`src/rtl/mem_bus_arbiter.sv`:
```
// Round-robin arbiter sharing the data-memory client port among four req/grt requesters.
// Optional grant-hold watchdog with Timeout pulse compiled in by MEMARB_WATCHDOG_EN.
//
// state  | meaning
// S_IDLE | no grant; memory outputs forced to 0; arbitrate on any Req
// S_GRANT| exactly one Grt bit high; owner's bus slice routed to memory
module mem_bus_arbiter #(
  parameter int NREQ     = 4,
  parameter int MAX_HOLD = 64
) (
  input  logic             Clk,
  input  logic             Rst,
  input  logic [NREQ-1:0]  Req,
  input  logic [127:0]     ReqWriteBus,
  input  logic [127:0]     ReqAddrBus,
  input  logic [7:0]       ReqWDMB,
  input  logic [7:0]       ReqRDMB,
  output logic [NREQ-1:0]  Grt,
  output logic [31:0]      MemWriteBus,
  output logic [31:0]      MemAddrBus,
  output logic [1:0]       WDMB,
  output logic [1:0]       RDMB,
  output logic [1:0]       Owner,
  output logic             Busy
`ifdef MEMARB_WATCHDOG_EN
  ,
  output logic             Timeout
`endif
);

  if (NREQ != 4) begin : g_bad_nreq
    $error("mem_bus_arbiter supports exactly four requesters");
  end
  if (MAX_HOLD < 2 || MAX_HOLD > 256) begin : g_bad_hold
    $error("MAX_HOLD must fit the 8-bit hold counter");
  end

  typedef enum logic {S_IDLE, S_GRANT} state_t;

  state_t          state_q, state_d;
  logic [NREQ-1:0] grt_q, grt_d;
  logic [1:0]      owner_q, owner_d;
  logic [1:0]      last_q, last_d;
  logic [1:0]      winner;
  logic [1:0]      idx;
  logic            found;
  logic            in_grant;

`ifdef MEMARB_WATCHDOG_EN
  localparam logic [7:0] HOLD_LAST = 8'(MAX_HOLD - 1);
  logic [7:0] hold_q, hold_d;
  logic       timeout_q, timeout_d;
`endif

  // Circular search starting one past the previous grantee; k=4 wraps back to last_q itself.
  always_comb begin
    winner = last_q;
    found  = 1'b0;
    idx    = '0;
    for (int k = 1; k <= 4; k++) begin
      idx = last_q + 2'(k);
      if (!found && Req[idx]) begin
        winner = idx;
        found  = 1'b1;
      end
    end
  end

  always_comb begin
    state_d = state_q;
    grt_d   = grt_q;
    owner_d = owner_q;
    last_d  = last_q;
`ifdef MEMARB_WATCHDOG_EN
    hold_d    = hold_q;
    timeout_d = 1'b0;
`endif
    case (state_q)
      S_IDLE: begin
        if (|Req) begin
          state_d = S_GRANT;
          grt_d   = 4'b0001 << winner;
          owner_d = winner;
          last_d  = winner;
`ifdef MEMARB_WATCHDOG_EN
          hold_d  = '0;
`endif
        end
      end
      S_GRANT: begin
        if (!Req[owner_q]) begin
          state_d = S_IDLE;
          grt_d   = '0;
        end
`ifdef MEMARB_WATCHDOG_EN
        else if (hold_q == HOLD_LAST) begin
          state_d   = S_IDLE;
          grt_d     = '0;
          timeout_d = 1'b1;
        end else begin
          hold_d = hold_q + 8'd1;
        end
`endif
      end
      default: begin
        state_d = S_IDLE;
        grt_d   = '0;
      end
    endcase
  end

  always_ff @(posedge Clk) begin
    if (Rst) begin
      state_q <= S_IDLE;
      grt_q   <= '0;
      owner_q <= 2'd0;
      last_q  <= 2'd3;
`ifdef MEMARB_WATCHDOG_EN
      hold_q    <= '0;
      timeout_q <= 1'b0;
`endif
    end else begin
      state_q <= state_d;
      grt_q   <= grt_d;
      owner_q <= owner_d;
      last_q  <= last_d;
`ifdef MEMARB_WATCHDOG_EN
      hold_q    <= hold_d;
      timeout_q <= timeout_d;
`endif
    end
  end

  assign in_grant    = (state_q == S_GRANT);
  assign MemWriteBus = in_grant ? ReqWriteBus[{owner_q, 5'b0} +: 32] : 32'd0;
  assign MemAddrBus  = in_grant ? ReqAddrBus[{owner_q, 5'b0} +: 32]  : 32'd0;
  assign WDMB        = in_grant ? ReqWDMB[{owner_q, 1'b0} +: 2]      : 2'd0;
  assign RDMB        = in_grant ? ReqRDMB[{owner_q, 1'b0} +: 2]      : 2'd0;
  assign Grt         = grt_q;
  assign Owner       = owner_q;
  assign Busy        = |grt_q;
`ifdef MEMARB_WATCHDOG_EN
  assign Timeout     = timeout_q;
`endif

endmodule

```
`config.mk`:
```
export PLATFORM = ihp-sg13g2
export DESIGN_NAME = mem_bus_arbiter
export DESIGN_NICKNAME = d
export VERILOG_FILES = /design/src/rtl/mem_bus_arbiter.sv
export SDC_FILE = /design/constraint.sdc
export NUM_CORES = 1
export LEC_CHECK = 0
export ABC_AREA = 1
export BUFFER_PORTS_ARGS = -buffer_cell sg13g2_buf_2
export CAP_MARGIN = 20
export CORE_MARGIN = 25
export CORE_UTILIZATION = 41
export DETAILED_ROUTE_END_ITERATION = 16
export GPL_ROUTABILITY_DRIVEN = 1
export PLACE_DENSITY_LB_ADDON = 0.05
export SETUP_SLACK_MARGIN = 0.15
export SLEW_MARGIN = 20
export SYNTH_ARGS = -nofsm -noshare
export SYNTH_HDL_FRONTEND = slang
export SYNTH_SLANG_ARGS = --single-unit
```
`constraint.sdc`:
```
create_clock -name Clk -period 1.34 [get_ports Clk]
set_input_delay 0.067 -clock Clk [delete_from_list [all_inputs] [get_ports Clk]]
set_output_delay 0.067 -clock Clk [all_outputs]
set_load 0.03 [all_outputs]
```
After elaboration in Yosys (flattened, before gate mapping)
Cells that the tools add are included.
{"block": "op_classes", "addsub": 3, "n_lt_le_gt_ge": 5, "eq_ne": 2, "n_shift": 5, "mux": 27, "bitwise_logic": 1, "n_reduce_logical": 10}
{"cell": "128-bit by 8-bit indexed part select with 32-bit output", "count": 2}
{"cell": "32-bit two-way mux", "count": 2}
{"cell": "8-bit by 4-bit indexed part select with 2-bit output", "count": 2}
{"cell": "2-bit by 3-bit less-than comparator with 1-bit output (second input constant)", "count": 5}
{"cell": "2-bit two-way mux", "count": 6}
{"cell": "1-bit binary-select mux with 2-bit select", "count": 5}
{"cell": "1-bit two-way mux", "count": 10}
{"cell": "4-bit two-way mux", "count": 2}
{"cell": "4-bit one-hot mux with 2 select lines", "count": 1}
{"cell": "4-bit OR reduction", "count": 2}
{"cell": "2-bit adder (second input constant)", "count": 2}
{"cell": "2-bit inequality test (second input constant)", "count": 2}
{"cell": "2-bit AND reduction", "count": 2}
{"cell": "1-bit by 2-bit << shifter with 4-bit output (first input constant)", "count": 1}
{"cell": "1-bit logical AND", "count": 3}
{"cell": "1-bit zero test", "count": 3}
{"cell": "2-bit by 1-bit adder with 2-bit output (second input constant)", "count": 1}
{"cell": "1-bit one-hot mux with 2 select lines", "count": 1}
{"cell": "1-bit inverter", "count": 1}
{"block": "word_totals", "regBits": 9, "inputBits": 278, "out_inout_bits": 75, "elab_cells": 57}

Logic depth before layout (Yosys ltp)
Gate-level depths: netlist (run 1).
{"block": "logic_depth", "ltp_word": 16, "ltp_mapped": 12, "mapped_depth_nobuf": 12}

Worst setup path before layout (run 1)
OpenSTA, ideal clock, no wires.
{"block": "synth_timing", "path_kind": "register -> output", "startpoint": "reg owner_q[0] (netlist: Owner[0])", "endpoint": "out MemAddrBus[0]", "t_arrival_ns": 1.023, "required_ns": 1.273, "slack_ns": 0.250, "stages_incl_launch_ff": 8, "n_path_buf": 3, "cell_sequence": "dfrbpq_1 > buf_2 > inv_2 > buf_2 > buf_2 > a21oi_1 > o21ai_1 > a21oi_1"}
{"block": "synth_via", "elab_chain_len": 2}
{"item": "start, declared", "line_no": "42", "source": "logic [1:0] owner_q, owner_d;"}
{"item": "start signal, assigned", "line_no": "125", "source": "owner_q <= owner_d;"}
{"item": "128-bit by 8-bit indexed part select with 32-bit output", "line_no": "136", "source": "assign MemAddrBus = in_grant ? ReqAddrBus[{owner_q, 5'b0} +: 32] : 32'd0;"}
{"item": "32-bit two-way mux", "line_no": "136"}
{"item": "end, declared", "line_no": "20", "source": "output logic [31:0] MemAddrBus,"}
No other way between the ends.

Final worst setup path (run 1)
{"block": "layout_timing", "startpoint": "reg owner_q[1] (netlist: Owner[1])", "endpoint": "out Owner[1]"}
{"item": "end, declared", "line_no": "23", "source": "output logic [1:0] Owner,"}
No word-level cell between the ends.

==> flow_summary.json, run 1 <==
{
  "status": "finished clean",
  "grt_pass1_vias": 5378,
  "crit_type": "reg -> out",
  "required_ns": 1.27,
  "synth_cell_types": 25,
  "period_minus_slack_ns": 1.21,
  "viasPerCell": 5.48,
  "die_x_um": 169,
  "p_clk_frac": 0.022,
  "max_cap_viol_count": 0,
  "drv_fanout": 0,
  "cpMostUsedCell": "buf_1",
  "p_comb_frac": 0.890,
  "hold_path_class": "in -> reg",
  "dp_hpwl_mm": 25.5,
  "worstPathCellList": "buf_1 -> buf_1 -> buf_1 -> buf_1 -> buf_1 -> buf_1 -> buf_1 -> buf_1 -> buf_1 -> buf_2",
  "grt_usage": 0.126,
  "cts_root_buf": "buf_4",
  "synth-seq-cells": 9,
  "start_util": 0.418,
  "report.final.slew_viol_count": 0,
  "clock.fmax_ghz": 0.829,
  "final_util": 0.734,
  "hold_buffers": 0,
  "cts.path.max_buffers": 2,
  "p_int_w": 0.00332,
  "ys_seq_area_frac": 0.0759,
  "routed_wl_mm": 29.6,
  "setup_viol": 0,
  "synthCells": 635,
  "die_area_um2": 28600,
  "synthXorXnorAreaFrac": 0.0100,
  "path_clk_slew_ns": 0.05,
  "whs_path_depth": 2,
  "first_iter_violations": 405,
  "clk_latency_ns": 0.17,
  "pwr-share-seq": 0.088,
  "area_growth_pct": 75.7,
  "row_count": 31,
  "htreeDepth": 1,
  "fin_skew_ns": 0.00866,
  "muxShareOfSynthArea": 0,
  "vias": 5766,
  "worst_pin_slew_ns": 0.218,
  "die-height_um": 169,
  "yosys.area_share.simple": 0.409,
  "syn_area_um2": 5810,
  "final_cell_mix": "buf_2 (363), nand2b_1 (137), a21oi_1 (124)",
  "syn_area_per_cell_um2": 9.14,
  "crit_arrival_ns": 1.14,
  "critPathMaxStageDelay_ns": 0.22,
  "critPathLaunchType": "register",
  "r2r_setup_slack_ns": 0.15,
  "ir_worst_vdd_mv": 11.4,
  "drc": 0,
  "slew_headroom": 0.913,
  "period_share": 0.900,
  "antenna_found_initial": 0,
  "synth_comb_area_leader": "simple AND/OR/NAND/NOR gates",
  "pwr_density_cell_nw_per_um2": 692,
  "p_sw_w": 0.00374,
  "wl_per_cell_um": 28.2,
  "numCtsBuffers": 3,
  "portBuffers": 352,
  "ff2ff_path_depth": 10,
  "cts_tree": "built",
  "swShare": 0.530,
  "grt_max_degree": 9,
  "nets": 1331,
  "layout_commonest_cell": "buf_2",
  "crit_fanout": 3,
  "finalHoldViolCount": 0,
  "postRouteAntennaNets": 0,
  "grt-ovfl-total": 0,
  "clkSinkCount": 9,
  "dr.pass1.iters": 5,
  "n_antenna_cell": 0,
  "synth-compound-area-share": 0.345,
  "tap_cells": 0,
  "ios": 353,
  "p_total_w": 0.00706,
  "ys_warn_count": 1,
  "rsz0062_at_grt": "yes",
  "drive_above_1_share": 0.444,
  "setup_tns_ns": 0,
  "crit_slowest_cell": "dfrbpq_2",
  "p_leak_nw": 315,
  "critPathCaptureType": "output pin",
  "grt_pass1_wl_mm": 40.3,
  "place_congestion": 0.669,
  "core_um2": 13900
}
==> what timing repair did <==
item	in CTS	in global routing
hold endpoints to repair	0	0
pin swaps	0	19
gates resized for setup	37	100
gates cloned	0	0
setup buffers	3	12
endpoints found under the setup margin	75	73
==> path summary, 6_finish.rpt <==
path             start        to
max           Owner[1]  Owner[1]
min                Rst  Owner[0]
max reg2reg  last_q[0]    Grt[2]
min reg2reg     Grt[2]    Grt[2]
==> per-stage QoR <==
stage	area [µm²]	instances	hold WS, ns	setup WS, ns
detailed placement	9410	1033	0.211	0.103
global placement	9410	1032	0.205	0.159
finish	10200	1052	0.0263	0.134
floorplan	5860	643	0.277	0.250
CTS	9610	1040	0.0249	0.146
global route	10200	1052	0.0287	0.0605
==> kinds of logic after synthesis <==
| family | Yosys count |
|---|---|
| and+or+nand+nor | 269 |
| AOI/OAI and AO/OA | 218 |
| buffers and inverters | 134 |
| DFF | 9 |
| xor gates and xnor gates | 4 |
| other | 1 |
==> power groups by stage <==
stage / Combinational, W / Clock [W] / Sequential (W)
6_report: 0.00628 / 0.000157 / 0.000618
5_1_grt: 0.00676 / 0.000168 / 0.000630
4_1_cts: 0.00553 / 0.000157 / 0.000612
3_5_place_dp: 0.00532 / 0 / 0.000605
3_3_place_gp: 0.00519 / 0 / 0.000598
2_1_floorplan: 0.00343 / 0 / 0.000629
==> synth_stat cells <==
master,number,area [µm²]
o21ai_1,68,617
buf_1,34,247
xor2_1,1,14.5
nor2_2,3,32.7
inv_1,76,414
nand3_1,73,662
nand2_2,3,32.7
a21oi_1,145,1320
a21oi_2,4,58.1
a22oi_1,1,10.8
dfrbpq_1,9,441
nor3_1,1,9.07
nor4_1,1,10.9
tiehi,1,7.26
nand2b_1,137,1240
buf_8,1,23.6
buf_16,1,45.4
xnor2_1,3,43.5
inv_2,2,14.5
nor2b_1,1,9.07
nand4_1,1,10.9
nor2_1,8,58.1
nand2_1,40,290
or4_1,1,14.5
buf_2,20,181
==> flip-flops by register name, summed over array words and instances, names as in the netlist <==
| signal | cells |
|---|---|
| Owner | 2 |
| Grt | 4 |
| in_grant | 1 |
| last_q | 2 |
==> routing by layer <==
layer	routed length, µm	GRT usage
Metal2	15000	0.315
Metal3	13100	0.200
Metal4	1470	0.00284
Metal5	13	0
==> cell type report <==
cell class	count	area (µm²)
flip-flops and latches	9	450
multi-input cells	491	4560
inverters	78	443
tie cells	9	65.3
clock inverters	1	5.44
clock buffers	3	43.5
fillers	746	3690
repair buffers	461	4630
==> critical path: cells and delay by family (launching register included) <==
family,cells,cell delay (ns)
flops,1,0.22
buf+inv,10,0.76
Power figures use the tool's default switching activity.
==> inputs of run 2 (changes only) <==
--- a/config.mk
+++ b/config.mk
@@ -8,12 +8,13 @@
 export ABC_AREA = 1
 export BUFFER_PORTS_ARGS = -buffer_cell sg13g2_buf_2
 export CAP_MARGIN = 20
+export CORE_ASPECT_RATIO = 0.5
 export CORE_MARGIN = 25
 export CORE_UTILIZATION = 41
+export CTS_BUF_LIST = sg13g2_buf_4 sg13g2_buf_8
 export DETAILED_ROUTE_END_ITERATION = 16
 export GPL_ROUTABILITY_DRIVEN = 1
 export PLACE_DENSITY_LB_ADDON = 0.05
-export SETUP_SLACK_MARGIN = 0.15
 export SLEW_MARGIN = 20
 export SYNTH_ARGS = -nofsm -noshare
 export SYNTH_HDL_FRONTEND = slang
==> run 2 against run 1 <==
  * Sequential power is 2% lower
  * Cell count is 0.67% lower
  * Register-to-register slack about the same
  * Count of clock-buffer cells in the layout unchanged
  * Utilization is 2.2 points lower
  * Sequential cell count unchanged
  * Die area rose by 2.5%
  * Worst setup slack worse by 0.039 ns
  * Critical endpoint is now MemWriteBus[5]
==> flow_summary.json, run 2 (synthesis gave the netlist of run 1 again) <==
{
  "status": "finished clean",
  "critPathCaptureType": "output pin",
  "place_congestion": 0.664,
  "ff2ff_path_depth": 9,
  "setup_viol": 0,
  "drv_fanout": 0,
  "antenna_found_initial": 0,
  "largest_register_ffs": 4,
  "dp_hpwl_mm": 26.0,
  "core_um2": 13300,
  "hold_start": "Rst",
  "cts.path.max_buffers": 2,
  "viasPerCell": 5.30,
  "first_iter_violations": 393,
  "postCtsSetupRepairBufs": 0,
  "num-fill-cells": 806,
  "slew_headroom": 0.923,
  "min_to": "last_q[0]",
  "routed_wl_mm": 28.6,
  "report.final.slew_viol_count": 0,
  "row_count": 21,
  "drc": 0,
  "pwr_density_cell_nw_per_um2": 651,
  "htreeDepth": 1,
  "fin_skew_ns": 0.00357,
  "ir_worst_vdd_mv": 13.8,
  "period_minus_slack_ns": 1.25,
  "dp.cells": 1041,
  "die_area_um2": 29300,
  "crit_type": "reg -> out",
  "pwr-share-seq": 0.098,
  "rsz0062_at_grt": "no",
  "start_util": 0.437,
  "grt_pass1_vias": 5452,
  "vias": 5540,
  "n_antenna_cell": 0,
  "tap_cells": 0,
  "r2r_start": "last_q[0]",
  "die_x_um": 218,
  "drive_above_1_share": 0.378,
  "wl_per_cell_um": 27.3,
  "dr.pass1.iters": 5,
  "fin_cells": 1045,
  "swShare": 0.564,
  "cts_tree": "built",
  "portBuffers": 352,
  "setup_tns_ns": 0,
  "layout_commonest_cell": "buf_2",
  "p_leak_nw": 294,
  "worst_pin_slew_ns": 0.192,
  "ios": 353,
  "finalHoldViolCount": 0,
  "path_clk_slew_ns": 0.03,
  "final_cell_mix": "buf_2 (376), a21oi_1 (145), nand2b_1 (137)",
  "r2r_setup_slack_ns": 0.15,
  "crit_arrival_ns": 1.18,
  "clock.fmax_ghz": 0.803,
  "cts_root_buf": "buf_8",
  "max_cap_viol_count": 0,
  "grt_max_degree": 9,
  "postRouteAntennaNets": 0,
  "period_share": 0.929,
  "r2r_end": "Grt[3]",
  "grt_usage": 0.122,
  "p_comb_frac": 0.862,
  "hold_path_class": "in -> reg",
  "clkSinkCount": 9,
  "required_ns": 1.27,
  "numCtsBuffers": 3,
  "die-height_um": 134,
  "grt-ovfl-total": 0,
  "p_total_w": 0.00617,
  "clk_latency_ns": 0.13,
  "critPathLaunchType": "register",
  "p_sw_w": 0.00348,
  "area_growth_pct": 63.1,
  "p_clk_frac": 0.040,
  "nets": 1324,
  "grt_pass1_wl_mm": 40.4,
  "p_int_w": 0.00269,
  "whs_path_depth": 3,
  "crit_fanout": 7
}
-- run 2: stage by stage --
| step | setup slack [ns] | hold WS, ns | cell area [µm²] | utilization |
|---|---|---|---|---|
| final | 0.0950 | 0.128 | 9470 | 0.712 |
| after global routing | 0.000780 | 0.133 | 9470 | 0.712 |
| after floorplan | 0.250 | 0.277 | 5860 | - |
| after detailed placement | 0.0918 | 0.255 | 9380 | 0.705 |
| after global placement | 0.166 | 0.258 | 9380 | 0.705 |
| after CTS | 0.0605 | 0.122 | 9450 | 0.711 |
-- run 2: how the worst max path moves through the flow --
stage | startpoint | endpoint | slack (ns) | depth (start not counted)
global route | Owner[0] | MemWriteBus[15] | 0.0008 | 8
floorplan | Owner[0] | MemAddrBus[0] | 0.25 | 7
finish | Owner[1] | MemWriteBus[5] | 0.09 | 7
detailed placement | last_q[0] | Grt[3] | 0.09 | 9
global placement | last_q[0] | Grt[2] | 0.17 | 10
CTS | Owner[0] | MemWriteBus[0] | 0.06 | 7
-- run 2: critical path, cell delays in order, from the launching register on --
cell and delay, ns:
dfrbpq_1 0.21, inv_1 0.07, buf_2 0.14, buf_2 0.11, buf_1 0.14, nand3_1 0.13
a21oi_1 0.11, buf_2 0.15
-- run 2: area by class of cell --
| type | instances | area (µm²) | area share |
|---|---|---|---|
| Tie cell | 9 | 65.3 | 0.00690 |
| Sequential cell | 9 | 443 | 0.0467 |
| Clock inverter | 1 | 5.44 | 0.000575 |
| Inverter | 78 | 428 | 0.0452 |
| Timing Repair Buffer | 454 | 4030 | 0.425 |
| Clock buffer | 3 | 70.8 | 0.00747 |
| Multi-Input combinational cell | 491 | 4430 | 0.468 |
-- run 2: routing by layer --
layer	routed length, µm	GRT usage
Metal5	0	0
Metal2	15900	0.319
Metal4	1010	0.00322
Metal3	11700	0.183
-- run 2: power by group through the flow --
stage | registers (W) | logic (W) | clock network, W
global placement | 0.000600 | 0.00514 | 0
CTS | 0.000601 | 0.00526 | 0.000248
detailed placement | 0.000604 | 0.00524 | 0
floorplan | 0.000629 | 0.00343 | 0
global route | 0.000617 | 0.00584 | 0.000264
finish | 0.000604 | 0.00532 | 0.000246
-- run 2: timing repair --
action | in CTS | in global routing
resized for setup | 0 | 10
hold buffers | 0 | 0
setup endpoints to repair | 0 | 22
==> inputs of run 3 (changes only) <==
--- a/config.mk
+++ b/config.mk
@@ -6,7 +6,7 @@
 export NUM_CORES = 1
 export LEC_CHECK = 0
 export ABC_AREA = 1
-export BUFFER_PORTS_ARGS = -buffer_cell sg13g2_buf_2
+export BUFFER_PORTS_ARGS = -buffer_cell sg13g2_buf_4
 export CAP_MARGIN = 20
 export CORE_ASPECT_RATIO = 0.5
 export CORE_MARGIN = 25
==> run 3 against run 2 <==
  * Register-to-register slack lost 0.03 ns
  * Clock skew decreased by 0.0019 ns
  * Routed wire length rose by 9.1%
  * Worst hold slack worse by 0.062 ns
  * Largest power group unchanged
  * Clock power down 2%
  * Sequential cell count did not move
  * Critical path type unchanged
==> flow_summary.json, run 3 (synthesis gave the netlist of run 1 again) <==
{
  "p_leak_nw": 249,
  "row_count": 21,
  "crit_start": "Owner[0]",
  "die_x_um": 218,
  "nets": 1313,
  "start_util": 0.437,
  "vias": 5825,
  "portBuffers": 352,
  "cts-resized-gates": 0,
  "dp.cells": 1030,
  "wl_per_cell_um": 30.2,
  "required_ns": 1.27,
  "dp_hpwl_mm": 28.4,
  "viasPerCell": 5.63,
  "max_cap_viol_count": 0,
  "fin_skew_ns": 0.00171,
  "crit_type": "reg -> out",
  "numCtsBuffers": 3,
  "rsz0062_at_grt": "no",
  "slew_headroom": 0.917,
  "n_antenna_cell": 0,
  "routed_wl_mm": 31.2,
  "worst_pin_slew_ns": 0.208,
  "core_um2": 13300,
  "crit_arrival_ns": 1.19,
  "drv_fanout": 0,
  "r2r_setup_slack_ns": 0.12,
  "tap_cells": 0,
  "postRouteAntennaNets": 0,
  "pwr_density_cell_nw_per_um2": 607,
  "first_iter_violations": 574,
  "grt_usage": 0.134,
  "postCtsSetupRepairBufs": 0,
  "ios": 353,
  "area_growth_pct": 96.6,
  "clock.fmax_ghz": 0.793,
  "cts_root_buf": "buf_8",
  "ff2ff_path_depth": 12,
  "grt-ovfl-total": 0,
  "largest_register_ffs": 4,
  "clkSinkCount": 9,
  "hold_path_class": "in -> reg",
  "cts_tree": "built",
  "htreeDepth": 1,
  "report.final.slew_viol_count": 0,
  "cts.path.max_buffers": 2,
  "grt_pass1_vias": 5393,
  "fin_cells": 1034,
  "period_minus_slack_ns": 1.26,
  "die-height_um": 134,
  "setup_viol": 0,
  "r2r_start": "last_q[0]",
  "period_share": 0.941,
  "hold_buffers": 0,
  "critPathCaptureType": "output pin",
  "antenna_found_initial": 0,
  "place_congestion": 0.673,
  "critPathLaunchType": "register",
  "status": "finished clean",
  "layout_commonest_cell": "buf_4",
  "die_area_um2": 29300,
  "ir_worst_vdd_mv": 18.9,
  "final_cell_mix": "buf_4 (353), a21oi_1 (145), nand2b_1 (137)",
  "clk_latency_ns": 0.12,
  "drc": 0,
  "path_clk_slew_ns": 0.03,
  "grt_max_degree": 9,
  "dr.pass1.iters": 5,
  "crit_fanout": 8,
  "whs_path_depth": 2,
  "finalHoldViolCount": 0,
  "setup_tns_ns": 0,
  "drive_above_1_share": 0.386,
  "hold_start": "Rst",
  "grt_pass1_wl_mm": 43.6
}
## run 3: critical path, cell delays in order, from the launching register on
cell,delay (ns)
dfrbpq_1,0.23
inv_4,0.07
buf_8,0.09
buf_2,0.11
buf_2,0.13
a21oi_1,0.09
o21ai_1,0.08
a21oi_1,0.11
buf_4,0.14
## run 3: through the flow
step	setup slack, ns	cell area, µm²	util	power, W	hold WS (ns)
5_1_grt	0.00991	11400	0.858	0.00744	0.0688
2_1_floorplan	0.250	5860	-	0.00406	0.277
4_1_cts	0.00463	11400	0.856	0.00682	0.0642
6_report	0.0795	11400	0.858	0.00693	0.0665
3_5_place_dp	0.0923	11300	0.850	0.00654	0.196
3_3_place_gp	0.170	11300	0.850	0.00634	0.196
## run 3: path summary, 6_finish.rpt
kind / end
max: MemWriteBus[21]
min: Grt[2]
max reg2reg: Grt[0]
min reg2reg: Grt[3]
## run 3: power by group
| part | total, W | switching (W) | internal, W |
|---|---|---|---|
| clock network | 0.000241 | 0.0000745 | 0.000167 |
| registers | 0.000608 | 0.0000940 | 0.000514 |
| logic | 0.00608 | 0.00350 | 0.00258 |
| total | 0.00693 | 0.00367 | 0.00326 |
## run 3: layer usage
metal	GRT usage	wire (µm)
Metal5	0	37
Metal3	0.190	12200
Metal4	0.00399	1610
Metal2	0.365	17300
## run 3: area by class of cell
type	count	area, µm²
repair buffers	443	5960
multi-input cells	491	4440
fillers	565	1890
flip-flops and latches	9	443
inverters	78	434
clock buffers	3	70.8
tie cells	9	65.3
clock inverters	1	5.44
